This run uses the IHP SG13G2 PDK with a modified .lib file. The gates' delay, capacitance and power values were changed, so the results differ from those of the original IHP SG13G2. The other PDK files (.lef, .gds, wire RC) are unchanged.

[src/rtl/sumador_multiciclo_if.sv]
// Request/response bus of the slice-serial adder: operand request in, result out.
interface sumador_multiciclo_if #(
   parameter int unsigned WIDTH = 32
);
   logic             valid_i;
   logic             ready_o;
   logic [WIDTH-1:0] data0_i;
   logic [WIDTH-1:0] data1_i;
   logic             carry_i;
   logic             sub_i;
   logic             valid_o;
   logic             ready_i;
   logic [WIDTH-1:0] result_o;
   logic             carry_o;
   logic             overflow_o;
   logic             zero_o;

   modport master (
      output valid_i, data0_i, data1_i, carry_i, sub_i, ready_i,
      input  ready_o, valid_o, result_o, carry_o, overflow_o, zero_o
   );

   modport slave (
      input  valid_i, data0_i, data1_i, carry_i, sub_i, ready_i,
      output ready_o, valid_o, result_o, carry_o, overflow_o, zero_o
   );
endinterface

[src/rtl/sumador_multiciclo.sv]
// Multi-cycle adder/subtractor: SLICE bits per clock, LSB slice first, N = WIDTH/SLICE cycles.
// Define SUMADOR_SATURACION_EN to clamp signed overflow instead of wrapping.
module sumador_multiciclo #(
   parameter int unsigned WIDTH = 32,
   parameter int unsigned SLICE = 8
) (
   input  logic                 clk_i,
   input  logic                 rst_ni,
   sumador_multiciclo_if.slave  bus
);
   localparam int unsigned N     = WIDTH / SLICE;
   localparam int unsigned IDX_W = (N > 1) ? $clog2(N) : 1;

   typedef enum logic [1:0] {IDLE, RUN, DONE} state_e;

   state_e             state_q,  state_d;
   logic [WIDTH-1:0]   a_q,      a_d;
   logic [WIDTH-1:0]   b_q,      b_d;
   logic [WIDTH-1:0]   acc_q,    acc_d;
   logic               carry_q,  carry_d;
   logic [IDX_W-1:0]   idx_q,    idx_d;
   logic               valid_q,  valid_d;
   logic [WIDTH-1:0]   result_q, result_d;
   logic               cout_q,   cout_d;
   logic               ovf_q,    ovf_d;
   logic               zero_q,   zero_d;

   logic               accept_c;
   logic               last_c;
   logic [SLICE:0]     slice_sum_c;
   logic [WIDTH-1:0]   acc_part_c;
   logic [WIDTH-1:0]   final_c;
   logic               ovf_c;

   assign bus.ready_o    = (state_q == IDLE) && rst_ni;
   assign bus.valid_o    = valid_q;
   assign bus.result_o   = result_q;
   assign bus.carry_o    = cout_q;
   assign bus.overflow_o = ovf_q;
   assign bus.zero_o     = zero_q;

   // Datapath for the slice selected by idx_q, plus the final flag/saturation logic.
   always_comb begin
      accept_c    = bus.ready_o && bus.valid_i;
      last_c      = (idx_q == IDX_W'(N - 1));
      slice_sum_c = {1'b0, a_q[idx_q*SLICE +: SLICE]} + {1'b0, b_q[idx_q*SLICE +: SLICE]}
                    + (SLICE+1)'(carry_q);
      acc_part_c  = acc_q;
      acc_part_c[idx_q*SLICE +: SLICE] = slice_sum_c[SLICE-1:0];
      ovf_c       = (a_q[WIDTH-1] == b_q[WIDTH-1]) && (acc_part_c[WIDTH-1] != a_q[WIDTH-1]);
      final_c     = acc_part_c;
`ifdef SUMADOR_SATURACION_EN
      if (ovf_c) begin
         final_c = a_q[WIDTH-1] ? {1'b1, {(WIDTH-1){1'b0}}} : {1'b0, {(WIDTH-1){1'b1}}};
      end
`endif
   end

   // Next-state and registered-output logic.
   always_comb begin
      state_d  = state_q;
      a_d      = a_q;
      b_d      = b_q;
      acc_d    = acc_q;
      carry_d  = carry_q;
      idx_d    = idx_q;
      valid_d  = valid_q;
      result_d = result_q;
      cout_d   = cout_q;
      ovf_d    = ovf_q;
      zero_d   = zero_q;

      unique case (state_q)
         IDLE: begin
            if (accept_c) begin
               a_d     = bus.data0_i;
               b_d     = bus.sub_i ? ~bus.data1_i : bus.data1_i;
               carry_d = bus.sub_i ? 1'b1 : bus.carry_i;
               acc_d   = '0;
               idx_d   = '0;
               state_d = RUN;
            end
         end
         RUN: begin
            acc_d   = acc_part_c;
            carry_d = slice_sum_c[SLICE];
            idx_d   = idx_q + IDX_W'(1);
            if (last_c) begin
               state_d  = DONE;
               valid_d  = 1'b1;
               result_d = final_c;
               cout_d   = slice_sum_c[SLICE];
               ovf_d    = ovf_c;
               zero_d   = (final_c == '0);
            end
         end
         DONE: begin
            if (bus.ready_i) begin
               state_d = IDLE;
               valid_d = 1'b0;
            end
         end
         default: state_d = IDLE;
      endcase
   end

   always_ff @(posedge clk_i) begin
      if (!rst_ni) begin
         state_q  <= IDLE;
         a_q      <= '0;
         b_q      <= '0;
         acc_q    <= '0;
         carry_q  <= 1'b0;
         idx_q    <= '0;
         valid_q  <= 1'b0;
         result_q <= '0;
         cout_q   <= 1'b0;
         ovf_q    <= 1'b0;
         zero_q   <= 1'b0;
      end else begin
         state_q  <= state_d;
         a_q      <= a_d;
         b_q      <= b_d;
         acc_q    <= acc_d;
         carry_q  <= carry_d;
         idx_q    <= idx_d;
         valid_q  <= valid_d;
         result_q <= result_d;
         cout_q   <= cout_d;
         ovf_q    <= ovf_d;
         zero_q   <= zero_d;
      end
   end
endmodule

[src/flat_wrapper.sv]
// flat-port wrapper written by rule: the top's interface ports become plain ports
module sumador_multiciclo_flat 
#(
   parameter int unsigned WIDTH = 32,
   parameter int unsigned SLICE = 8
)
  (clk_i, rst_ni, bus_valid_i, bus_data0_i, bus_data1_i, bus_carry_i, bus_sub_i, bus_ready_i, bus_ready_o, bus_valid_o, bus_result_o, bus_carry_o, bus_overflow_o, bus_zero_o);
  sumador_multiciclo_if #(.WIDTH(WIDTH)) bus_i ();
  input  logic clk_i;
  input  logic rst_ni;
  input wire logic [$bits(bus_i.valid_i)-1:0] bus_valid_i;
  input wire logic [$bits(bus_i.data0_i)-1:0] bus_data0_i;
  input wire logic [$bits(bus_i.data1_i)-1:0] bus_data1_i;
  input wire logic [$bits(bus_i.carry_i)-1:0] bus_carry_i;
  input wire logic [$bits(bus_i.sub_i)-1:0] bus_sub_i;
  input wire logic [$bits(bus_i.ready_i)-1:0] bus_ready_i;
  output wire logic [$bits(bus_i.ready_o)-1:0] bus_ready_o;
  output wire logic [$bits(bus_i.valid_o)-1:0] bus_valid_o;
  output wire logic [$bits(bus_i.result_o)-1:0] bus_result_o;
  output wire logic [$bits(bus_i.carry_o)-1:0] bus_carry_o;
  output wire logic [$bits(bus_i.overflow_o)-1:0] bus_overflow_o;
  output wire logic [$bits(bus_i.zero_o)-1:0] bus_zero_o;
  assign bus_i.valid_i = bus_valid_i;
  assign bus_i.data0_i = bus_data0_i;
  assign bus_i.data1_i = bus_data1_i;
  assign bus_i.carry_i = bus_carry_i;
  assign bus_i.sub_i = bus_sub_i;
  assign bus_i.ready_i = bus_ready_i;
  assign bus_ready_o = bus_i.ready_o;
  assign bus_valid_o = bus_i.valid_o;
  assign bus_result_o = bus_i.result_o;
  assign bus_carry_o = bus_i.carry_o;
  assign bus_overflow_o = bus_i.overflow_o;
  assign bus_zero_o = bus_i.zero_o;
  sumador_multiciclo #(.WIDTH(WIDTH), .SLICE(SLICE)) u_core (.clk_i(clk_i), .rst_ni(rst_ni), .bus(bus_i));
endmodule
[config.mk]
export PLATFORM = ihp-sg13g2
export DESIGN_NAME = sumador_multiciclo_flat
export DESIGN_NICKNAME = d
export VERILOG_FILES = /design/src/rtl/sumador_multiciclo_if.sv /design/src/rtl/sumador_multiciclo.sv /design/src/flat_wrapper.sv
export SDC_FILE = /design/constraint.sdc
export NUM_CORES = 1
export LEC_CHECK = 0
export BUFFER_PORTS_ARGS = -buffer_cell sg13g2_buf_2
export CORE_MARGIN = 18
export CORE_UTILIZATION = 52
export DETAILED_ROUTE_END_ITERATION = 6
export GPL_ROUTABILITY_DRIVEN = 0
export LIB_FILES = /design/modified/sg13g2_stdcell_typ_1p20V_25C.lib
export PLACE_DENSITY_LB_ADDON = 0.08
export SLEW_MARGIN = 20
export SYNTH_ARGS = -nofsm -noshare
export SYNTH_HDL_FRONTEND = slang
export SYNTH_SLANG_ARGS = --single-unit
[constraint.sdc]
create_clock -name clk_i -period 1.85 [get_ports clk_i]
set_input_delay 0.185 -clock clk_i [delete_from_list [all_inputs] [get_ports clk_i]]
set_output_delay 0.185 -clock clk_i [all_outputs]
set_load 0.05 [all_outputs]
[ihp-sg13g2_excerpts/config.mk]
# From ihp-sg13g2/config.mk (excerpt)
# A value set with ?= is a default, which the design's own settings replace.
export DONT_USE_CELLS += \
sg13g2_lgcp_1 \
sg13g2_sighold \
sg13g2_slgcp_1 \
sg13g2_dfrbp_2
export CORE_MARGIN ?= 17.5
export PLACE_DENSITY ?= 0.65
export MIN_ROUTING_LAYER    ?= Metal2
export MAX_ROUTING_LAYER    ?= Metal5
[ihp-sg13g2_excerpts/tech.lef]
# From ihp-sg13g2/lef/sg13g2_tech.lef (excerpt)
LAYER Metal2
  TYPE ROUTING ;
  DIRECTION VERTICAL ;
  PITCH 0.48 ;
  WIDTH 0.20 ;
END Metal2
LAYER Metal3
  TYPE ROUTING ;
  DIRECTION HORIZONTAL ;
  PITCH 0.42 ;
  WIDTH 0.20 ;
END Metal3
LAYER Metal4
  TYPE ROUTING ;
  DIRECTION VERTICAL ;
  PITCH 0.48 ;
  WIDTH 0.20 ;
END Metal4
LAYER Metal5
  TYPE ROUTING ;
  DIRECTION HORIZONTAL ;
  PITCH 0.42 ;
  WIDTH 0.20 ;
END Metal5
# From ihp-sg13g2/lef/sg13g2_stdcell.lef (excerpt)
SITE CoreSite
  CLASS CORE ;
  SIZE 0.48 BY 3.78 ;
END CoreSite
[ihp-sg13g2_excerpts/setRC.tcl]
# From ihp-sg13g2/setRC.tcl (excerpt)
# kohm/um and pF/um, for estimates until the routed wires are extracted.
set_layer_rc -layer Metal2 -resistance 2.53519E-03 -capacitance 1.69121E-04
set_layer_rc -layer Metal3 -resistance 1.54329E-03 -capacitance 1.82832E-04
set_layer_rc -layer Metal4 -resistance 6.31424E-04 -capacitance 1.66454E-04
set_layer_rc -layer Metal5 -resistance 6.84051E-04 -capacitance 8.57431E-05
set_wire_rc -signal -resistance 2.07259E-03 -capacitance 1.73072E-04
set_wire_rc -clock -resistance 2.48603E-03 -capacitance 1.44812E-04
[ihp-sg13g2_excerpts/modified/cells.lib]
/* Modified .lib (not the original IHP SG13G2 values) */
/* Excerpt of the modified library that the flow read. It holds, for a selection of cell families,
   the type with the most total area after synthesis of the first run. It also covers part of the
   worst setup path after synthesis of the first run. Some of that path's arcs have their delay
   table, with only the index points near the path's slews and loads. Where several tables fit an
   arc's edges, the slowest sets its delay; tables that set no delay on this path are left out.
   Further tables are examples, with their first few index points only. Everything else is left out.
   */
/* /design/modified/sg13g2_stdcell_typ_1p20V_25C.lib (modified) */
library (sg13g2_stdcell_typ_1p20V_25C) {
  delay_model : table_lookup;
  capacitive_load_unit (1,pf);
  leakage_power_unit : "1pW";
  time_unit : "1ns";
  voltage_unit : "1V";
  nom_voltage : 1.2;
  power_lut_template (POWER_7x7ds1) {
    variable_1 : input_transition_time;
    variable_2 : total_output_net_capacitance;
  }
  lu_table_template (TIMING_DELAY_7x7ds1) {
    variable_1 : input_net_transition;
    variable_2 : total_output_net_capacitance;
  }
  power_lut_template (passive_POWER_7x1ds1) {
    variable_1 : input_transition_time;
  }
  cell (sg13g2_a21oi_1) {
    area : 9.072;
    cell_leakage_power : 225.52;
    pin (Y) {
      direction : "output";
      function : "!((A1*A2)+B1)";
      internal_power () {
        related_pin : "B1";
        rise_power (POWER_7x7ds1) {
          index_1 ("0.0186, 0.0966, 0.174");
          index_2 ("0.001, 0.0234, 0.039");
          values ( \
            "0.00385836, 0.00462819, 0.00455718", \
            "0.0037561, 0.00420002, 0.00428265", \
            "0.00402105, 0.00406831, 0.00417069" \
          );
        }
      }
    }
    pin (A1) {
      direction : "input";
      capacitance : 0.00271253;
      rise_capacitance : 0.00268733;
      fall_capacitance : 0.00273773;
    }
    pin (A2) {
      direction : "input";
      capacitance : 0.00274454;
      rise_capacitance : 0.00278624;
      fall_capacitance : 0.00270284;
    }
    pin (B1) {
      direction : "input";
      capacitance : 0.00259046;
      rise_capacitance : 0.00265392;
      fall_capacitance : 0.00252701;
    }
  }
  cell (sg13g2_a221oi_1) {
    area : 14.5152;
    pin (Y) {
      direction : "output";
      function : "!((A1*A2)+(B1*B2)+C1)";
      timing () {
        related_pin : "A2";
        timing_sense : negative_unate;
        timing_type : combinational;
        when : "(A1 * !B1 * !B2 * !C1)";
        cell_fall (TIMING_DELAY_7x7ds1) {
          index_1 ("0.0186, 0.0966, 0.174, 0.3294");
          index_2 ("0.001, 0.0234");
          values ( \
            "0.0491303, 0.13823", \
            "0.0786701, 0.171468", \
            "0.0997459, 0.201207", \
            "0.131503, 0.251197" \
          );
        }
      }
    }
    pin (A1) {
      direction : "input";
      capacitance : 0.0026699;
      rise_capacitance : 0.00264712;
      fall_capacitance : 0.00269266;
    }
    pin (A2) {
      direction : "input";
      capacitance : 0.00270222;
      rise_capacitance : 0.00274568;
      fall_capacitance : 0.00265877;
    }
    pin (B1) {
      direction : "input";
      capacitance : 0.00263208;
      rise_capacitance : 0.00262459;
      fall_capacitance : 0.00263956;
    }
    pin (B2) {
      direction : "input";
      capacitance : 0.00271853;
      rise_capacitance : 0.00277672;
      fall_capacitance : 0.00266035;
    }
    pin (C1) {
      direction : "input";
      capacitance : 0.00257031;
      rise_capacitance : 0.00264003;
      fall_capacitance : 0.00250059;
    }
  }
  cell (sg13g2_and2_1) {
    area : 9.072;
    cell_leakage_power : 258.707;
    pin (X) {
      direction : "output";
      function : "(A*B)";
      timing () {
        related_pin : "A";
        timing_sense : positive_unate;
        timing_type : combinational;
        cell_rise (TIMING_DELAY_7x7ds1) {
          index_1 ("0.0186, 0.0966, 0.174");
          index_2 ("0.001, 0.0234, 0.039");
          values ( \
            "0.0762421, 0.155344, 0.205603", \
            "0.11326, 0.193482, 0.243653", \
            "0.137553, 0.218724, 0.269155" \
          );
        }
      }
    }
    pin (A) {
      direction : "input";
      capacitance : 0.00239001;
      rise_capacitance : 0.00239171;
      fall_capacitance : 0.0023883;
    }
    pin (B) {
      direction : "input";
      capacitance : 0.00238395;
      rise_capacitance : 0.00243413;
      fall_capacitance : 0.00233378;
    }
  }
  cell (sg13g2_buf_1) {
    area : 7.2576;
    cell_leakage_power : 193.055;
    pin (X) {
      direction : "output";
      function : "A";
    }
    pin (A) {
      direction : "input";
      capacitance : 0.00183335;
      rise_capacitance : 0.00185711;
      fall_capacitance : 0.00180958;
    }
  }
  cell (sg13g2_buf_4) {
    area : 14.5152;
    pin (X) {
      direction : "output";
      function : "A";
      timing () {
        related_pin : "A";
        timing_sense : positive_unate;
        timing_type : combinational;
        cell_rise (TIMING_DELAY_7x7ds1) {
          index_1 ("0.0186, 0.0966");
          index_2 ("0.001, 0.0936");
          values ( \
            "0.0687368, 0.142078", \
            "0.109185, 0.183673" \
          );
        }
      }
    }
    pin (A) {
      direction : "input";
      capacitance : 0.00299874;
      rise_capacitance : 0.00312595;
      fall_capacitance : 0.00287154;
    }
  }
  cell (sg13g2_dfrbpq_1) {
    area : 48.9888;
    cell_leakage_power : 627.935;
    pin (Q) {
      direction : "output";
      function : "IQ";
      timing () {
        related_pin : "CLK";
        timing_sense : non_unate;
        timing_type : rising_edge;
        cell_rise (TIMING_DELAY_7x7ds1) {
          index_1 ("0.0186, 0.0966, 0.174");
          index_2 ("0.001, 0.0234");
          values ( \
            "0.175069, 0.248143", \
            "0.217149, 0.290866", \
            "0.245898, 0.31948" \
          );
        }
      }
    }
    pin (CLK) {
      direction : "input";
      capacitance : 0.00274198;
      rise_capacitance : 0.00293966;
      fall_capacitance : 0.00251136;
      internal_power () {
        rise_power (passive_POWER_7x1ds1) {
          index_1 ("0.0186, 0.0966, 0.174");
          values ( \
            "0.0119305, 0.0115133, 0.0115419" \
          );
        }
      }
    }
    pin (D) {
      direction : "input";
      capacitance : 0.00140542;
      rise_capacitance : 0.00139543;
      fall_capacitance : 0.00141542;
    }
    pin (RESET_B) {
      direction : "input";
      capacitance : 0.00503579;
      rise_capacitance : 0.00504562;
      fall_capacitance : 0.0050276;
    }
    ff (IQ,IQN) {
      clear : "RESET_B'";
      clocked_on : "CLK";
      next_state : "D";
    }
  }
  cell (sg13g2_inv_1) {
    area : 5.4432;
    cell_leakage_power : 76.2339;
    pin (Y) {
      direction : "output";
      function : "!(A)";
      timing () {
        related_pin : "A";
        timing_sense : negative_unate;
        timing_type : combinational;
        cell_rise (TIMING_DELAY_7x7ds1) {
          index_1 ("0.0186, 0.0966, 0.174");
          index_2 ("0.001, 0.0234, 0.039");
          values ( \
            "0.0277623, 0.114611, 0.172985", \
            "0.0537751, 0.171962, 0.232662", \
            "0.0667701, 0.217391, 0.28517" \
          );
        }
      }
    }
    pin (A) {
      direction : "input";
      capacitance : 0.0029248;
      rise_capacitance : 0.00297758;
      fall_capacitance : 0.00287202;
    }
  }
  cell (sg13g2_mux4_1) {
    area : 38.1024;
    cell_leakage_power : 771.859;
    pin (X) {
      direction : "output";
      function : "(A0*(!S0*!S1))+(A1*(S0*!S1))+(A2*(!S0*S1))+(A3*(S0*S1))";
      timing () {
        related_pin : "S0";
        timing_sense : negative_unate;
        timing_type : combinational;
        when : "(A2 * !A3 * S1)";
        cell_fall (TIMING_DELAY_7x7ds1) {
          index_1 ("0.0186, 0.0966");
          index_2 ("0.001, 0.0234, 0.039");
          values ( \
            "0.187042, 0.264748, 0.303365", \
            "0.225051, 0.302622, 0.341342" \
          );
        }
      }
    }
    pin (A0) {
      direction : "input";
      capacitance : 0.00242069;
      rise_capacitance : 0.00245852;
      fall_capacitance : 0.00238286;
    }
    pin (A1) {
      direction : "input";
      capacitance : 0.00240097;
      rise_capacitance : 0.00243648;
      fall_capacitance : 0.00236548;
    }
    pin (A2) {
      direction : "input";
      capacitance : 0.00241951;
      rise_capacitance : 0.00245584;
      fall_capacitance : 0.00238319;
    }
    pin (A3) {
      direction : "input";
      capacitance : 0.00247324;
      rise_capacitance : 0.00250855;
      fall_capacitance : 0.00243793;
    }
    pin (S0) {
      direction : "input";
      capacitance : 0.00717644;
      rise_capacitance : 0.00855267;
      fall_capacitance : 0.0058002;
    }
    pin (S1) {
      direction : "input";
      capacitance : 0.0043657;
      rise_capacitance : 0.00441377;
      fall_capacitance : 0.00431764;
    }
  }
  cell (sg13g2_nand2_1) {
    area : 7.2576;
    cell_leakage_power : 128.368;
    pin (Y) {
      direction : "output";
      function : "!(A*B)";
      timing () {
        related_pin : "A";
        timing_sense : negative_unate;
        timing_type : combinational;
        cell_rise (TIMING_DELAY_7x7ds1) {
          index_1 ("0.0186, 0.0966, 0.174");
          index_2 ("0.001, 0.0234, 0.039");
          values ( \
            "0.0263529, 0.100758, 0.150911", \
            "0.0506985, 0.150235, 0.202178", \
            "0.062848, 0.189437, 0.247583" \
          );
        }
      }
    }
    pin (A) {
      direction : "input";
      capacitance : 0.00279935;
      rise_capacitance : 0.00283981;
      fall_capacitance : 0.00275889;
    }
    pin (B) {
      direction : "input";
      capacitance : 0.00288878;
      rise_capacitance : 0.00300315;
      fall_capacitance : 0.00277439;
    }
  }
  cell (sg13g2_nor2_1) {
    area : 7.2576;
    cell_leakage_power : 99.5082;
    pin (Y) {
      direction : "output";
      function : "!(A+B)";
      timing () {
        related_pin : "A";
        timing_sense : negative_unate;
        timing_type : combinational;
        cell_rise (TIMING_DELAY_7x7ds1) {
          index_1 ("0.0186, 0.0966, 0.174");
          index_2 ("0.001, 0.0234, 0.039");
          values ( \
            "0.0348168, 0.143521, 0.218038", \
            "0.0544568, 0.169353, 0.24412", \
            "0.0651284, 0.191893, 0.267614" \
          );
        }
      }
      internal_power () {
        related_pin : "B";
        rise_power (POWER_7x7ds1) {
          index_1 ("0.0186, 0.0966, 0.174");
          index_2 ("0.001, 0.0234");
          values ( \
            "0.0035426, 0.00420521", \
            "0.0034103, 0.0038035", \
            "0.00365468, 0.00376842" \
          );
        }
      }
    }
    pin (A) {
      direction : "input";
      capacitance : 0.00285824;
      rise_capacitance : 0.00283145;
      fall_capacitance : 0.00288503;
    }
    pin (B) {
      direction : "input";
      capacitance : 0.00274392;
      rise_capacitance : 0.0028132;
      fall_capacitance : 0.00267462;
    }
  }
  cell (sg13g2_o21ai_1) {
    area : 9.072;
    cell_leakage_power : 135.505;
    pin (Y) {
      direction : "output";
      function : "!((A1+A2)*B1)";
      timing () {
        related_pin : "A1";
        timing_sense : negative_unate;
        timing_type : combinational;
        cell_fall (TIMING_DELAY_7x7ds1) {
          index_1 ("0.0186, 0.0966, 0.174");
          index_2 ("0.001, 0.0234");
          values ( \
            "0.050977, 0.155522", \
            "0.0805334, 0.194211", \
            "0.0988746, 0.226928" \
          );
        }
      }
    }
    pin (A1) {
      direction : "input";
      capacitance : 0.00323669;
      rise_capacitance : 0.00332561;
      fall_capacitance : 0.00314776;
    }
    pin (A2) {
      direction : "input";
      capacitance : 0.00320698;
      rise_capacitance : 0.00338644;
      fall_capacitance : 0.00302751;
    }
    pin (B1) {
      direction : "input";
      capacitance : 0.00308124;
      rise_capacitance : 0.00316764;
      fall_capacitance : 0.00299485;
    }
  }
  cell (sg13g2_or3_1) {
    area : 12.7008;
    cell_leakage_power : 226.777;
    pin (X) {
      direction : "output";
      function : "(A+B+C)";
      timing () {
        related_pin : "A";
        timing_sense : positive_unate;
        timing_type : combinational;
        cell_fall (TIMING_DELAY_7x7ds1) {
          index_1 ("0.0186, 0.0966");
          index_2 ("0.001, 0.0234");
          values ( \
            "0.159558, 0.249491", \
            "0.191968, 0.282086" \
          );
        }
      }
    }
    pin (A) {
      direction : "input";
      capacitance : 0.00204944;
      rise_capacitance : 0.0020578;
      fall_capacitance : 0.00204109;
    }
    pin (B) {
      direction : "input";
      capacitance : 0.00199683;
      rise_capacitance : 0.00202586;
      fall_capacitance : 0.0019678;
    }
    pin (C) {
      direction : "input";
      capacitance : 0.00189843;
      rise_capacitance : 0.00197452;
      fall_capacitance : 0.00182236;
    }
  }
  cell (sg13g2_tiehi) {
    area : 7.2576;
    cell_leakage_power : 96.9704;
    pin (L_HI) {
      direction : "output";
      function : "1";
    }
  }
  cell (sg13g2_xnor2_1) {
    area : 14.5152;
    cell_leakage_power : 430.435;
    pin (Y) {
      direction : "output";
      function : "!(A^B)";
      timing () {
        related_pin : "A";
        timing_sense : non_unate;
        timing_type : combinational;
        cell_rise (TIMING_DELAY_7x7ds1) {
          index_1 ("0.0186, 0.0966, 0.174");
          index_2 ("0.001, 0.0234");
          values ( \
            "0.0489565, 0.167773", \
            "0.073744, 0.196725", \
            "0.0891425, 0.22173" \
          );
        }
      }
    }
    pin (A) {
      direction : "input";
      capacitance : 0.00545314;
      rise_capacitance : 0.00548533;
      fall_capacitance : 0.00542094;
    }
    pin (B) {
      direction : "input";
      capacitance : 0.00493566;
      rise_capacitance : 0.00495632;
      fall_capacitance : 0.004915;
    }
  }
}
(results with the modified .lib)
---- After elaboration in Yosys (flattened, before gate mapping) ----
Cells that the tools add are included.
storage, ports and cells
  register bits ........................... 137
  bits of input ports ..................... 70
  logic and storage cells ................. 56
operators by class
  $add $sub $neg .......................... 4
  equal/unequal tests ..................... 8
  shift operators ......................... 4
  muxes and demuxes ....................... 16
  bitwise gates (word level) .............. 1
  reduce and logical (&&, ||, !) cells .... 12
operators with widths
  operator                                                                  number
  32-bit two-way mux                                                        2
  32-bit one-hot mux with 2 select lines                                    1
  32-bit by 6-bit indexed part select with 8-bit output                     2
  5-bit negation with 34-bit output                                         1
  8-bit by 34-bit variable shift with 32-bit output (first input constant)  1
  8-bit by 34-bit indexed part select with 32-bit output                    1
  32-bit bitwise mux                                                        1
  32-bit logical NOT                                                        1
  32-bit NOT                                                                1
  8-bit by 8-bit adder with 9-bit output                                    1
  9-bit by 1-bit adder with 9-bit output                                    1
  2-bit two-way mux                                                         4
  2-bit one-hot mux with 3 select lines                                     1
  2-bit AND reduction                                                       3
  3-bit AND reduction                                                       2
  2-bit == test (second input constant)                                     2
  1-bit two-way mux                                                         4
  2-bit by 1-bit inequality test with 1-bit output (second input constant)  2
  1-bit one-hot mux with 2 select lines                                     2
  2-bit one-hot mux with 2 select lines                                     1
  2-bit nonzero test                                                        2
  1-bit logical AND                                                         3
  2-bit by 1-bit adder with 2-bit output (second input constant)            1
  2-bit by 1-bit == test with 1-bit output (second input constant)          1
  other kinds (4)                                                           4

---- Longest topological paths before layout ----
Gate-level depths: netlist of the first run.
  word-level depth ........................ 7
  gate-level depth with buffers ........... 15
  depth with buffers taken out ............ 10

---- Worst setup path before layout of the first run ----
OpenSTA, ideal clock, no wires.
  path type ............................... register to register
  start point ............................. register u_core.idx_q[0]
  end point ............................... register u_core.zero_q (netlist: u_core.bus.zero_o)
  library setup time ...................... 0.140 ns
  arrival time ............................ 1.753 ns
  required time ........................... 1.710 ns
  slack ................................... -0.044 ns
  cell stages (with the launch flop) ...... 14
  path through ............................ dfrbpq_1 buf_16 mux4_1 o21ai_1 a221oi_1 o21ai_1 a221oi_1 or3_1 buf_4 xnor2_1 buf_4 o21ai_1 a221oi_1 o21ai_1
between the ends
  longest elaborated chain between the ends .. 6
  elaborated cells between the ends (all ways) .. 11
  those cells by class .................... add/sub: 3; eq/ne: 1; shift: 4; mux: 1; reduce/logical: 2
RTL lines
  element                                                 RTL line                   text
  start, declared                                         sumador_multiciclo.sv:21   logic [IDX_W-1:0] idx_q, idx_d;
  start signal, assigned                                  sumador_multiciclo.sv:126  idx_q <= idx_d;
  32-bit by 6-bit indexed part select with 8-bit output   sumador_multiciclo.sv:46   slice_sum_c = {1'b0, a_q[idx_q*SLICE +: SLICE]} + {1'b0, b_q[idx_q*SLICE +: SLICE]}
  8-bit by 8-bit adder with 9-bit output                  sumador_multiciclo.sv:46
  9-bit by 1-bit adder with 9-bit output                  sumador_multiciclo.sv:47   + (SLICE+1)'(carry_q);
  8-bit by 34-bit indexed part select with 32-bit output  sumador_multiciclo.sv:49   acc_part_c[idx_q*SLICE +: SLICE] = slice_sum_c[SLICE-1:0];
  32-bit bitwise mux                                      sumador_multiciclo.sv:49
  32-bit logical NOT                                      sumador_multiciclo.sv:94   zero_d = (final_c == '0);
  end signal, assigned                                    sumador_multiciclo.sv:131  zero_q <= zero_d;
  end, declared                                           sumador_multiciclo.sv:26   logic zero_q, zero_d;
Several ways; a longest one is shown, not always the timed one.
A chain may end at the register's enable or synchronous reset.

---- Worst setup path in the final report of the first run ----
Ends and elaborated chain as after synthesis.

---- Cells and area after synthesis of the first run, for the excerpt's cell types ----
instances and area
  library cell      number  area of all instances (um^2)
  dfrbpq_1          134     6564.5
  nor2_1            125     907.2
  a21oi_1           84      762.0
  xnor2_1           45      653.2
  mux4_1            16      609.6
  nand2_1           78      566.1
  o21ai_1           56      508.0
  buf_1             57      413.7
  inv_1             43      234.1
  and2_1            9       81.6
  a221oi_1          4       58.1
  or3_1             4       50.8
  buf_4             3       43.5
  tiehi             1       7.3
  other types (16)  106     1125.6
  all cells         765     12585.4

---- Slew, load and delay along the worst setup path after synthesis of the first run ----
OpenSTA, ideal clock, no wires.
start of the path
  path type ............................... register to register
  launch clock arrival .................... 0.0000 ns
arc by arc
  library cell  timing arc  transitions   input transition (ns)  fanout  load (pF)  arc delay (ns)
  dfrbpq_1      CLK -> Q    rise -> rise  0.0000                 1       0.0140     0.2075
  buf_16        A -> X      rise -> rise  0.0753                 5       0.0413     0.0886
  mux4_1        S0 -> X     rise -> fall  0.0259                 4       0.0139     0.2355
  o21ai_1       A1 -> Y     fall -> rise  0.0690                 3       0.0083     0.1512
  a221oi_1      A1 -> Y     rise -> fall  0.1350                 3       0.0075     0.1179
  o21ai_1       A2 -> Y     fall -> rise  0.0961                 3       0.0085     0.1568
  a221oi_1      A2 -> Y     rise -> fall  0.1399                 1       0.0020     0.0950
  or3_1         A -> X      fall -> fall  0.0655                 1       0.0029     0.1866
  buf_4         A -> X      fall -> fall  0.0407                 3       0.0110     0.0776
  xnor2_1       A -> Y      fall -> rise  0.0237                 1       0.0031     0.0619
  buf_4         A -> X      rise -> rise  0.0579                 10      0.0288     0.1113
  o21ai_1       A1 -> Y     rise -> fall  0.0454                 1       0.0026     0.0690
  a221oi_1      B1 -> Y     fall -> rise  0.0426                 1       0.0033     0.1109
  o21ai_1       A1 -> Y     rise -> fall  0.0991                 1       0.0014     0.0832
end of the path
  arrival time ............................ 1.7530 ns
  required time ........................... 1.7095 ns
  slack ................................... -0.0435 ns

(results with the modified .lib)
==> results of run 1 <==
-- metrics by stage --
stage	util	setup WS, ns
floorplan	-	-0.0140
global placement	0.634	-0.0753
detailed placement	0.634	-0.193
CTS	0.706	-0.0915
global route	0.716	-0.323
finish	0.716	-0.241
-- power groups by stage --
stage | clock [uW] | sequential (uW) | combinational (uW)
detailed placement | 0 | 4480 | 707
CTS | 4790 | 4450 | 743
floorplan | 0 | 4450 | 484
finish | 4760 | 4450 | 810
global route | 4950 | 4460 | 879
global placement | 0 | 4480 | 686
-- layer usage --
| metal | part of all wire | track usage |
|---|---|---|
| Metal2 | 0.54 | 0.263 |
| Metal3 | 0.40 | 0.140 |
| Metal4 | 0.061 | 0.00755 |
| Metal5 | 0.00096 | 0 |
-- registers in the layout, indices dropped and copies added, names as in the netlist --
register / flops
u_core.bus.overflow_o: 1
u_core.carry_q: 1
u_core.bus.result_o: 32
u_core.bus.valid_o: 1
u_core.state_q: 2
u_core.b_q: 32
u_core.acc_q: 29
u_core.bus.zero_o: 1
u_core.bus.carry_o: 1
u_core.idx_q: 2
u_core.a_q: 32
-- synth_stat cells (2+ instances only) --
master,count,share of area
a21oi_1,84,0.061
a221oi_1,4,0.0046
a22oi_1,29,0.025
and2_1,9,0.0065
buf_1,57,0.033
buf_2,2,0.0014
buf_4,3,0.0035
dfrbpq_1,134,0.52
inv_1,43,0.019
mux4_1,16,0.048
nand2_1,78,0.045
nand2b_1,6,0.0043
nand3_1,36,0.026
nand3b_1,3,0.0030
nor2_1,125,0.072
nor2b_1,2,0.0014
nor3_1,9,0.0065
nor4_1,5,0.0043
o21ai_1,56,0.040
or2_1,4,0.0029
or3_1,4,0.0040
or4_1,3,0.0035
xnor2_1,45,0.052
xor2_1,2,0.0023
-- worst reg2reg max path: stages, from the launching register on --
cell      delay [ns]
dfrbpq_2        0.27
buf_8           0.10
mux4_1          0.24
o21ai_1         0.15
a221oi_1        0.11
o21ai_1         0.15
a221oi_1        0.12
or3_1           0.21
xnor2_1         0.15
buf_1           0.12
nor2_1          0.04
a221oi_1        0.18
o21ai_1         0.11
-- path summary, 6_finish.rpt --
check             slack [ns]                                   end  cells past startpoint                                 start
setup / recovery       -0.24        u_core.bus.zero_o$_SDFFE_PN0P_                     12          u_core.idx_q[0]$_SDFFE_PN0P_
hold / removal          0.05           u_core.a_q[23]$_SDFFE_PN0P_                      3                       bus_data0_i[23]
hold reg to reg         0.31  u_core.bus.result_o[26]$_SDFFE_PN0P_                      2  u_core.bus.result_o[26]$_SDFFE_PN0P_
setup reg to reg       -0.24        u_core.bus.zero_o$_SDFFE_PN0P_                     12          u_core.idx_q[0]$_SDFFE_PN0P_
-- timing repair --
item	in CTS	in global routing
hold buffers	0	0
pin swaps	4	7
setup endpoints to repair	15	23
resized for setup	8	31
setup buffers	12	12
-- logic make-up after synthesis --
group | after synthesis | share of synthesized area
AND/OR/NAND/NOR | 285 | 0.180
AO/OA/AOI/OAI | 174 | 0.132
flip-flops | 134 | 0.522
buffers and inverters | 107 | 0.0618
XOR/XNOR | 47 | 0.0542
multiplexers | 17 | 0.0499
other | 1 | 0.000577
-- cell type report --
type	count	area, um^2
fillers	1110	6650
flip-flops and latches	134	6570
multi-input cells	523	5300
repair buffers	248	2180
clock buffers	50	1510
tie cells	134	973
inverters	43	234
clock inverters	6	32.7
==> results_dict.tcl, run 1 <==
set metrics [dict create \
    buffering_stage_count_on_the_worst_path_with_inverters_included 2 \
    grt_setup_unrepaired "true" \
    worst_hold_slack_ns 0.0526 \
    stdcell_area_um2 16800 \
    die_height_um 192 \
    cts-buffers-inserted 49 \
    ys.warnings.count 1 \
    slew_headroom 0.805 \
    fraction_of_power_spent_switching_nets 0.139 \
    number_of_global_route_vias_before_repair 6370 \
    critical-path-max-stage-delay_ns 0.27 \
    cts.clk_slew.worst_paths_ns 0.02 \
    most-common-layout-cells "tiehi (134), dfrbpq_1 (132), buf_2 (125)" \
    cts.root.buffer_cell "buf_8" \
    cpMaxStageDelayCell "dfrbpq_2" \
    place.port_buffers 106 \
    cp.required_ns 2.04 \
    synth.lib_cells_used.distinct 30 \
    grt_pass1_wl_um 42000 \
    routed-via-count 6368 \
    wl_metal3_um 10700 \
    leakagePower_uw 0.849 \
    violations "max-fanout violations, negative setup slack" \
    synth.ff_latch_count 134 \
    pwr_density_cell_nw_per_um2 596 \
    global_route.overflow_total 0 \
    drc_viols 0 \
    drt-wirelength-per-cell_um 23.8 \
    mappedNetlistArea_um2 12600 \
    setup.worst_path.end_class "flip-flop" \
    detail_route.wirelength.metal2_um 14700 \
    fin_setup_tns_ns -1.85 \
    critical_path.max_fanout 6 \
    grt_start_max_net_pins 17 \
    drv_cap 0 \
    post-route-min-period_ns 2.09 \
    critical-path-top-delay-family "compound AO/OA/AOI/OAI gates" \
    antenna_found_initial 0 \
    placed_cells_incl_taps 1059 \
    fin_ws_ns -0.241 \
    die_width_um 192 \
    first_iter_violations 333 \
    cts_max_level 5 \
    power.share.clock 0.475 \
    p_seq_frac 0.444 \
    dpl-instance-area_um2 14900 \
    setup_violations 19 \
    ir_worst_vdd_mv 7.71 \
    status "finished with violations" \
    dr_wl_metal4_um 1660 \
    grt_util_all_layers 0.0988 \
    dp_hpwl_um 21000 \
    cp_cell_sequence "buf_8, mux4_1, o21ai_1, a221oi_1, o21ai_1, a221oi_1, or3_1, xnor2_1, buf_1, nor2_1, a221oi_1, o21ai_1" \
    tapCellCount 0 \
    min-delay-path-class "in2reg" \
    tritoncts "done" \
    fin_cells 1138 \
    detail_route.vias_per_cell 5.60 \
    die-area_um2 36700 \
    flow.area_growth_from_synthesis_pct 33.4 \
    internal-power_uw 8620 \
    synthFlopType "dfrbpq_1" \
    power.total_uw 10000 \
    antenna_diodes 0 \
    design.final.nets 1203 \
    core_region_area_um2 23400 \
    least_margin_pin_slew_ns 0.490 \
    floorplan.initialDensity 0.537 \
    drv_slew 0 \
    syn_inst_count 765 \
    arrival_ns 2.28 \
    io_pins 107 \
    fanout_violations 1 \
    finalClockSkew_ns 0.00807 \
    clk-insertion-delay-late_ns 0.33 \
    clock_tree.buffer_depth 3 \
    final_common_cell "tiehi" \
    path_class "reg2reg" \
    rows 40 \
    tcrit_tclk_final 1.13 \
    startpoint_type "flip-flop" \
    comb_power_share 0.081 \
    hold_violations 0 \
    drive_above_1_share 0.174 \
    totalWireLength_um 27100 \
    firstDrtPassIters 5 \
    sequential_area_share_after_synthesis 0.522 \
    clock-sinks 134 \
    avgSynthCellArea_um2 16.5 \
    final_antenna_net_count 0 \
    fmaxAchievable_mhz 478 \
    net-switching-power_uw 1390 \
]
Power figures use the tool's default switching activity.
==> run 2: changes to the inputs <==
--- a/config.mk
+++ b/config.mk
@@ -7,11 +7,12 @@
 export LEC_CHECK = 0
 export BUFFER_PORTS_ARGS = -buffer_cell sg13g2_buf_2
 export CORE_MARGIN = 18
-export CORE_UTILIZATION = 52
+export CORE_UTILIZATION = 57
 export DETAILED_ROUTE_END_ITERATION = 6
 export GPL_ROUTABILITY_DRIVEN = 0
 export LIB_FILES = /design/modified/sg13g2_stdcell_typ_1p20V_25C.lib
 export PLACE_DENSITY_LB_ADDON = 0.08
+export REMOVE_ABC_BUFFERS = 1
 export SLEW_MARGIN = 20
 export SYNTH_ARGS = -nofsm -noshare
 export SYNTH_HDL_FRONTEND = slang
==> constraint.sdc (replaced) <==
create_clock -name clk_i -period 2.3 [get_ports clk_i]
set_input_delay 0.23 -clock clk_i [delete_from_list [all_inputs] [get_ports clk_i]]
set_output_delay 0.23 -clock clk_i [all_outputs]
set_load 0.05 [all_outputs]
(results with the modified .lib)
==> run 2 against run 1 <==
Against the previous run:
- the flow finishes with violations (max-fanout violations)
- combinational power down 34%
- register-to-register slack better by 0.31 ns
- sequential power down 20%
- power down 21%
- wire length down 8.2%
- sequential cell count unchanged
- clock skew down 0.0017 ns
- worst setup slack better by 0.31 ns
- design area down 4.3%
- final cell count down 5.9%
- critical path depth down 1
- core utilization up 1.9 points
- critical endpoint unchanged
- highest routed layer unchanged
==> results_dict.tcl, run 2 (synthesis gave the netlist of run 1 again) <==
set metrics [dict create \
    status "finished with violations" \
    violations "max-fanout violations" \
    totalWireLength_um 24900 \
    worstReg2RegEnd "u_core.bus.zero_o$_SDFFE_PN0P_" \
    pwr_density_cell_nw_per_um2 493 \
    post-route-min-period_ns 2.23 \
    tritoncts "done" \
    slew_headroom 0.789 \
    first_iter_violations 408 \
    nFillCells 979 \
    dp_hpwl_um 19400 \
    power.share.clock 0.482 \
    critical-path-max-stage-delay_ns 0.29 \
    placed_cells_incl_taps 1014 \
    fraction_of_power_spent_switching_nets 0.138 \
    tapCellCount 0 \
    hold_path_depth 3 \
    drv_cap 0 \
    clk-insertion-delay-late_ns 0.33 \
    finalClockSkew_ns 0.00634 \
    routed-via-count 6058 \
    multi_input_gate_area_in_the_final_layout_um2 5240 \
    stdcell_area_um2 16100 \
    buffering_stage_count_on_the_worst_path_with_inverters_included 1 \
    cts_max_level 5 \
    cp_cell_sequence "mux4_1, o21ai_1, a221oi_1, o21ai_1, a221oi_1, or3_1, xnor2_1, buf_1, nor2_1, a221oi_1, o21ai_1" \
    cts.root.buffer_cell "buf_8" \
    drive_above_1_share 0.150 \
    grt_pass1_wl_um 40000 \
    comb_power_share 0.067 \
    rows 39 \
    clock_tree.buffer_depth 3 \
    flow.area_growth_from_synthesis_pct 27.7 \
    place.port_buffers 106 \
    leakagePower_uw 0.751 \
    fin_cells 1071 \
    startpoint_type "flip-flop" \
    clock-sinks 134 \
    hold-path-endpoint "u_core.a_q[8]$_SDFFE_PN0P_" \
    antenna_diodes 0 \
    final_common_cell "tiehi" \
    cp.required_ns 2.48 \
    io_pins 107 \
    critical_path.max_fanout 8 \
    cts-buffers-inserted 49 \
    critical-path-top-delay-family "compound AO/OA/AOI/OAI gates" \
    die_width_um 185 \
    die-area_um2 34100 \
    drv_slew 0 \
    dpl-instance-area_um2 14500 \
    worst-r2r-setup-slack_ns 0.07 \
    tcrit_tclk_final 0.972 \
    arrival_ns 2.42 \
    number_of_global_route_vias_before_repair 6234 \
    most-common-layout-cells "tiehi (134), dfrbpq_1 (133), nor2_1 (125)" \
    ir_worst_vdd_mv 4.74 \
    setup_violations 0 \
    min-delay-path-class "in2reg" \
    post_cts_hold_buffer_count 0 \
    fin_ws_ns 0.0654 \
    fanout_violations 1 \
    drt-wirelength-per-cell_um 23.3 \
    die_height_um 185 \
    grt_util_all_layers 0.101 \
    worstHoldStart "bus_data0_i[8]" \
    firstDrtPassIters 5 \
    global_route.overflow_total 0 \
    internal-power_uw 6840 \
    cpMaxStageDelayCell "mux4_1" \
    hold_violations 0 \
    p_seq_frac 0.451 \
    power.total_uw 7930 \
    worstRegToRegCells 11 \
    fmaxAchievable_mhz 448 \
    final_antenna_net_count 0 \
    design.final.nets 1137 \
    antenna_found_initial 0 \
    least_margin_pin_slew_ns 0.529 \
    path_class "reg2reg" \
    net-switching-power_uw 1090 \
    core_region_area_um2 21900 \
    detail_route.vias_per_cell 5.66 \
    drc_viols 0 \
    pre_cts_ws_ns 0.000538 \
    floorplan.initialDensity 0.576 \
    ff_latch_area_um2 6570 \
    cts.clk_slew.worst_paths_ns 0.02 \
    setup.worst_path.end_class "flip-flop" \
    grt_start_max_net_pins 17 \
    worstReg2RegStart "u_core.idx_q[0]$_SDFFE_PN0P_" \
]
## run 2: worst reg2reg max path, delay by kind of cell, from the launching register on
kind                      cells  stage delay (ns)
AOI/OAI and AO/OA             6             0.92
and+or+nand+nor               2             0.30
muxes                         1             0.29
DFF                           1             0.27
buffers and inverters         1             0.18
xor gates and xnor gates      1             0.14
## run 2: what timing repair did
action	4_1_cts	5_1_grt
setup buffers	0	2
pin swaps	0	2
setup endpoints to repair	1	4
gates resized for setup	1	2
## run 2: metal layers
layer,global-route usage,wire length (um)
Metal2,0.277,14100
Metal3,0.142,9680
Metal4,0.00211,1090
Metal5,0,13
## run 2: stage by stage
step | util | hold WS [ns] | TNS [ns]
4_1_cts | 0.734 | 0.0788 | 0
2_1_floorplan | - | 0.290 | -155.38
3_3_place_gp | 0.664 | 0.302 | 0
5_1_grt | 0.735 | 0.0781 | -0.0323
3_5_place_dp | 0.664 | 0.301 | 0
6_report | 0.735 | 0.0999 | 0
## run 2: power by group through the flow
stage | Combinational [uW] | Sequential (uW) | Clock (uW)
4_1_cts | 521 | 3580 | 3850
3_3_place_gp | 504 | 3600 | 0
2_1_floorplan | 342 | 3590 | 0
3_5_place_dp | 517 | 3600 | 0
6_report | 532 | 3580 | 3820
5_1_grt | 582 | 3580 | 3980
## run 2: area by class of cell
cell class	instances	area share
flip-flops and latches	134	0.408
tie cells	134	0.0605
inverters	43	0.0146
clock inverters	6	0.00203
multi-input cells	523	0.326
repair buffers	182	0.0949
clock buffers	49	0.0936
## run 2: how the worst max path moves through the flow
stage,depth (start not counted),from,slack (ns),to
after floorplan,4,rst_ni,-2.31,u_core.a_q[0]$_SDFFE_PN0P_
after global placement,12,u_core.idx_q[0]$_SDFFE_PN0P_,0.14,u_core.bus.zero_o$_SDFFE_PN0P_
after detailed placement,12,u_core.idx_q[0]$_SDFFE_PN0P_,0.0005,u_core.bus.zero_o$_SDFFE_PN0P_
after CTS,11,u_core.idx_q[0]$_SDFFE_PN0P_,0.01,u_core.bus.zero_o$_SDFFE_PN0P_
after global routing,11,u_core.idx_q[0]$_SDFFE_PN0P_,-0.03,u_core.bus.zero_o$_SDFFE_PN0P_
final,11,u_core.idx_q[0]$_SDFFE_PN0P_,0.07,u_core.bus.zero_o$_SDFFE_PN0P_
==> run 3: changes to the inputs <==
--- a/config.mk
+++ b/config.mk
@@ -5,7 +5,8 @@
 export SDC_FILE = /design/constraint.sdc
 export NUM_CORES = 1
 export LEC_CHECK = 0
-export BUFFER_PORTS_ARGS = -buffer_cell sg13g2_buf_2
+export ABC_AREA = 1
+export BUFFER_PORTS_ARGS = -buffer_cell sg13g2_buf_4
 export CORE_MARGIN = 18
 export CORE_UTILIZATION = 57
 export DETAILED_ROUTE_END_ITERATION = 6
(results with the modified .lib)
==> run 3 against run 2 <==
Against the previous run:
- the run still ends with max-fanout violations unresolved
- worst setup slack better by 0.13 ns
- design area increased by 7.2%
- clock skew up 0.012 ns
- via count grew 3.9%
- largest cell class unchanged
==> results_dict.tcl, run 3 <==
set metrics [dict create \
    status "finished with violations" \
    violations "max-fanout violations" \
    firstDrtPassIters 4 \
    post_synth_main_area_contributors "dfrbpq_1 (51%), nor2_1 (8.4%), a21oi_1 (7.1%), a22oi_1 (4.4%), xor2_1 (4.1%)" \
    worstRegToRegCells 19 \
    ys.warnings.count 1 \
    final_common_cell "nor2_1" \
    arrival_ns 2.30 \
    drv_cap 0 \
    critical_path.max_fanout 8 \
    sequential_area_share_after_synthesis 0.513 \
    tcrit_tclk_final 0.915 \
    yosysMostFrequentCell "nor2_1" \
    grt_pass1_wl_um 41900 \
    hold_path_depth 3 \
    ys_top_cells_by_count "nor2_1 (151), dfrbpq_1 (136), a21oi_1 (102)" \
    slew_headroom 0.874 \
    cts_max_level 5 \
    post_cts_hold_buffer_count 0 \
    drc_viols 0 \
    die_width_um 187 \
    mappedNetlistArea_um2 13000 \
    drv_slew 0 \
    drt-wirelength-per-cell_um 22.1 \
    yosys.area.top_type_share 0.513 \
    die-area_um2 35000 \
    routed-via-count 6294 \
    worstReg2RegStart "u_core.idx_q[0]$_SDFFE_PN0P_" \
    critical-path-max-stage-delay_ns 0.28 \
    startpoint_type "flip-flop" \
    pwr_density_cell_nw_per_um2 481 \
    placed_cells_incl_taps 1115 \
    worstHoldStart "bus_data0_i[23]" \
    dp_hpwl_um 19700 \
    clock_tree.buffer_depth 3 \
    syn_inst_count 845 \
    antenna_diodes 0 \
    io_pins 107 \
    grt_setup_unrepaired "false" \
    tapCellCount 0 \
    floorplan.initialDensity 0.585 \
    die_height_um 187 \
    post-route-min-period_ns 2.10 \
    grt_start_max_net_pins 17 \
    tritoncts "done" \
    synth_area_leader_cell "dfrbpq_1" \
    first_iter_violations 408 \
    cts-buffers-inserted 49 \
    grt_util_all_layers 0.103 \
    core_region_area_um2 22200 \
    avgSynthCellArea_um2 15.4 \
    min-delay-path-class "in2reg" \
    leakagePower_uw 0.686 \
    clock-sinks 136 \
    global_route.overflow_total 0 \
    totalWireLength_um 26000 \
    critical-path-top-cell-by-count "nor2_1" \
    setup.worst_path.end_class "flip-flop" \
    buffering_stage_count_on_the_worst_path_with_inverters_included 6 \
    nFillCells 977 \
    internal-power_uw 7060 \
    flow.area_growth_from_synthesis_pct 32.7 \
    critical-path-top-delay-family "simple AND/OR/NAND/NOR gates" \
    comb_power_share 0.093 \
    ir_worst_vdd_mv 5.28 \
    power.share.clock 0.463 \
    path_class "reg2reg" \
    setup_violations 0 \
    synthFlopType "dfrbpq_1" \
    cts.clk_slew.worst_paths_ns 0.02 \
    finalClockSkew_ns 0.0179 \
    final_antenna_net_count 0 \
    fraction_of_power_spent_switching_nets 0.148 \
    least_margin_pin_slew_ns 0.315 \
    hold-path-endpoint "u_core.a_q[23]$_SDFFE_PN0P_" \
    drive_above_1_share 0.171 \
    hold_violations 0 \
    cpMaxStageDelayCell "dfrbpq_2" \
    synth.ff_latch_count 136 \
    cp_cell_sequence "inv_8, nor2_2, buf_1, buf_1, buf_2, a22oi_1, o21ai_1, a21oi_1, nand2_1, inv_1, nor2_1, inv_1, nor3_2, nor3_1, nor2_2, nor2_1, nor2_1, nand2_1, a21oi_1" \
    clk-insertion-delay-late_ns 0.33 \
    worstReg2RegEnd "u_core.bus.overflow_o$_SDFFE_PN0P_" \
    p_seq_frac 0.444 \
    fin_cells 1176 \
    rows 39 \
    detail_route.vias_per_cell 5.35 \
    cp.required_ns 2.49 \
    fin_setup_tns_ns 0 \
    fanout_violations 1 \
    place.port_buffers 106 \
    synth.lib_cells_used.distinct 32 \
    worst-r2r-setup-slack_ns 0.20 \
    most-common-layout-cells "nor2_1 (150), tiehi (136), dfrbpq_1 (134)" \
    cts.root.buffer_cell "buf_8" \
    fmaxAchievable_mhz 475 \
    number_of_global_route_vias_before_repair 6750 \
    net-switching-power_uw 1230 \
    antenna_found_initial 0 \
    design.final.nets 1240 \
]
-- run 3: cell count changes after synthesis, moves of 13 or more --
cell / delta
nand2_1: -46
o21ai_1: -19
mux4_1: -16
nand3_1: -32
nor2_1: +26
a21oi_1: +18
nor3_1: +33
inv_1: +50
a22oi_1: +24
and3_1: +29
nor2_2: +13
xor2_1: +35
xnor2_1: -38
-- run 3: metrics by stage --
stage	power [uW]	hold WS, ns	util	cell area [um^2]	setup slack (ns)
floorplan	4150	0.294	-	13500	-2.55
global placement	4430	0.306	0.704	15600	0.164
detailed placement	4440	0.307	0.704	15600	0.0886
CTS	8290	0.0670	0.774	17200	0.0381
global route	8510	0.0438	0.776	17200	0.0138
finish	8290	0.0787	0.776	17200	0.195
-- run 3: per-layer routing --
metal / vias to the layer above / track usage / wire length [um]
Metal1: 3389 / - / -
Metal2: 2792 / 0.246 / 13400
Metal3: 113 / 0.170 / 11900
Metal4: 0 / 0.00244 / 690
Metal5: - / 0 / 0
-- run 3: cells by family (layout without fill, tap and decap cells) --
kind of cell	after synthesis	count (layout)	synth area share
other	1	136	0.000559
XOR/XNOR	44	44	0.0492
flip-flops	136	136	0.513
multiplexers	4	4	0.00559
buffers and inverters	156	352	0.0818
AND/OR/NAND/NOR	308	308	0.204
AO/OA/AOI/OAI	196	196	0.146
-- run 3: power by group through the flow --
stage / registers [uW] / clock network [uW] / logic, uW
5_1_grt: 3680 / 3980 / 850
4_1_cts: 3680 / 3860 / 753
3_3_place_gp: 3700 / 0 / 728
6_report: 3680 / 3840 / 774
3_5_place_dp: 3700 / 0 / 744
2_1_floorplan: 3690 / 0 / 466
-- run 3: layout make-up --
cell class	instances	area [um^2]	area share
multi-input combinational	552	5270	0.306
inverter	99	572	0.0331
timing repair buffer	196	2200	0.128
sequential	136	6670	0.387
clock inverter	8	43.5	0.00253
tie	136	987	0.0572
clock buffer	49	1500	0.0872
-- run 3: worst max path at each step --
stage | start | to | slack, ns | cells past startpoint
detailed placement | u_core.idx_q[0]$_SDFFE_PN0P_ | u_core.bus.zero_o$_SDFFE_PN0P_ | 0.09 | 17
finish | u_core.idx_q[0]$_SDFFE_PN0P_ | u_core.bus.overflow_o$_SDFFE_PN0P_ | 0.20 | 19
CTS | u_core.idx_q[0]$_SDFFE_PN0P_ | u_core.bus.zero_o$_SDFFE_PN0P_ | 0.04 | 17
global route | u_core.idx_q[0]$_SDFFE_PN0P_ | u_core.bus.zero_o$_SDFFE_PN0P_ | 0.01 | 20
floorplan | rst_ni | u_core.a_q[27]$_SDFFE_PN0P_ | -2.55 | 7
global placement | u_core.idx_q[0]$_SDFFE_PN0P_ | u_core.bus.zero_o$_SDFFE_PN0P_ | 0.16 | 20
-- run 3: worst register-to-register path: cells and delay by family (launching register included) --
kind	cells	stage delay [ns]
flops	1	0.28
simple gates	9	0.73
compound gates	4	0.28
buf+inv	6	0.68
-- run 3: repair_timing --
action / CTS / global route
gates resized for setup: 0 / 5
setup buffers: 0 / 4
setup endpoints to repair: 0 / 5
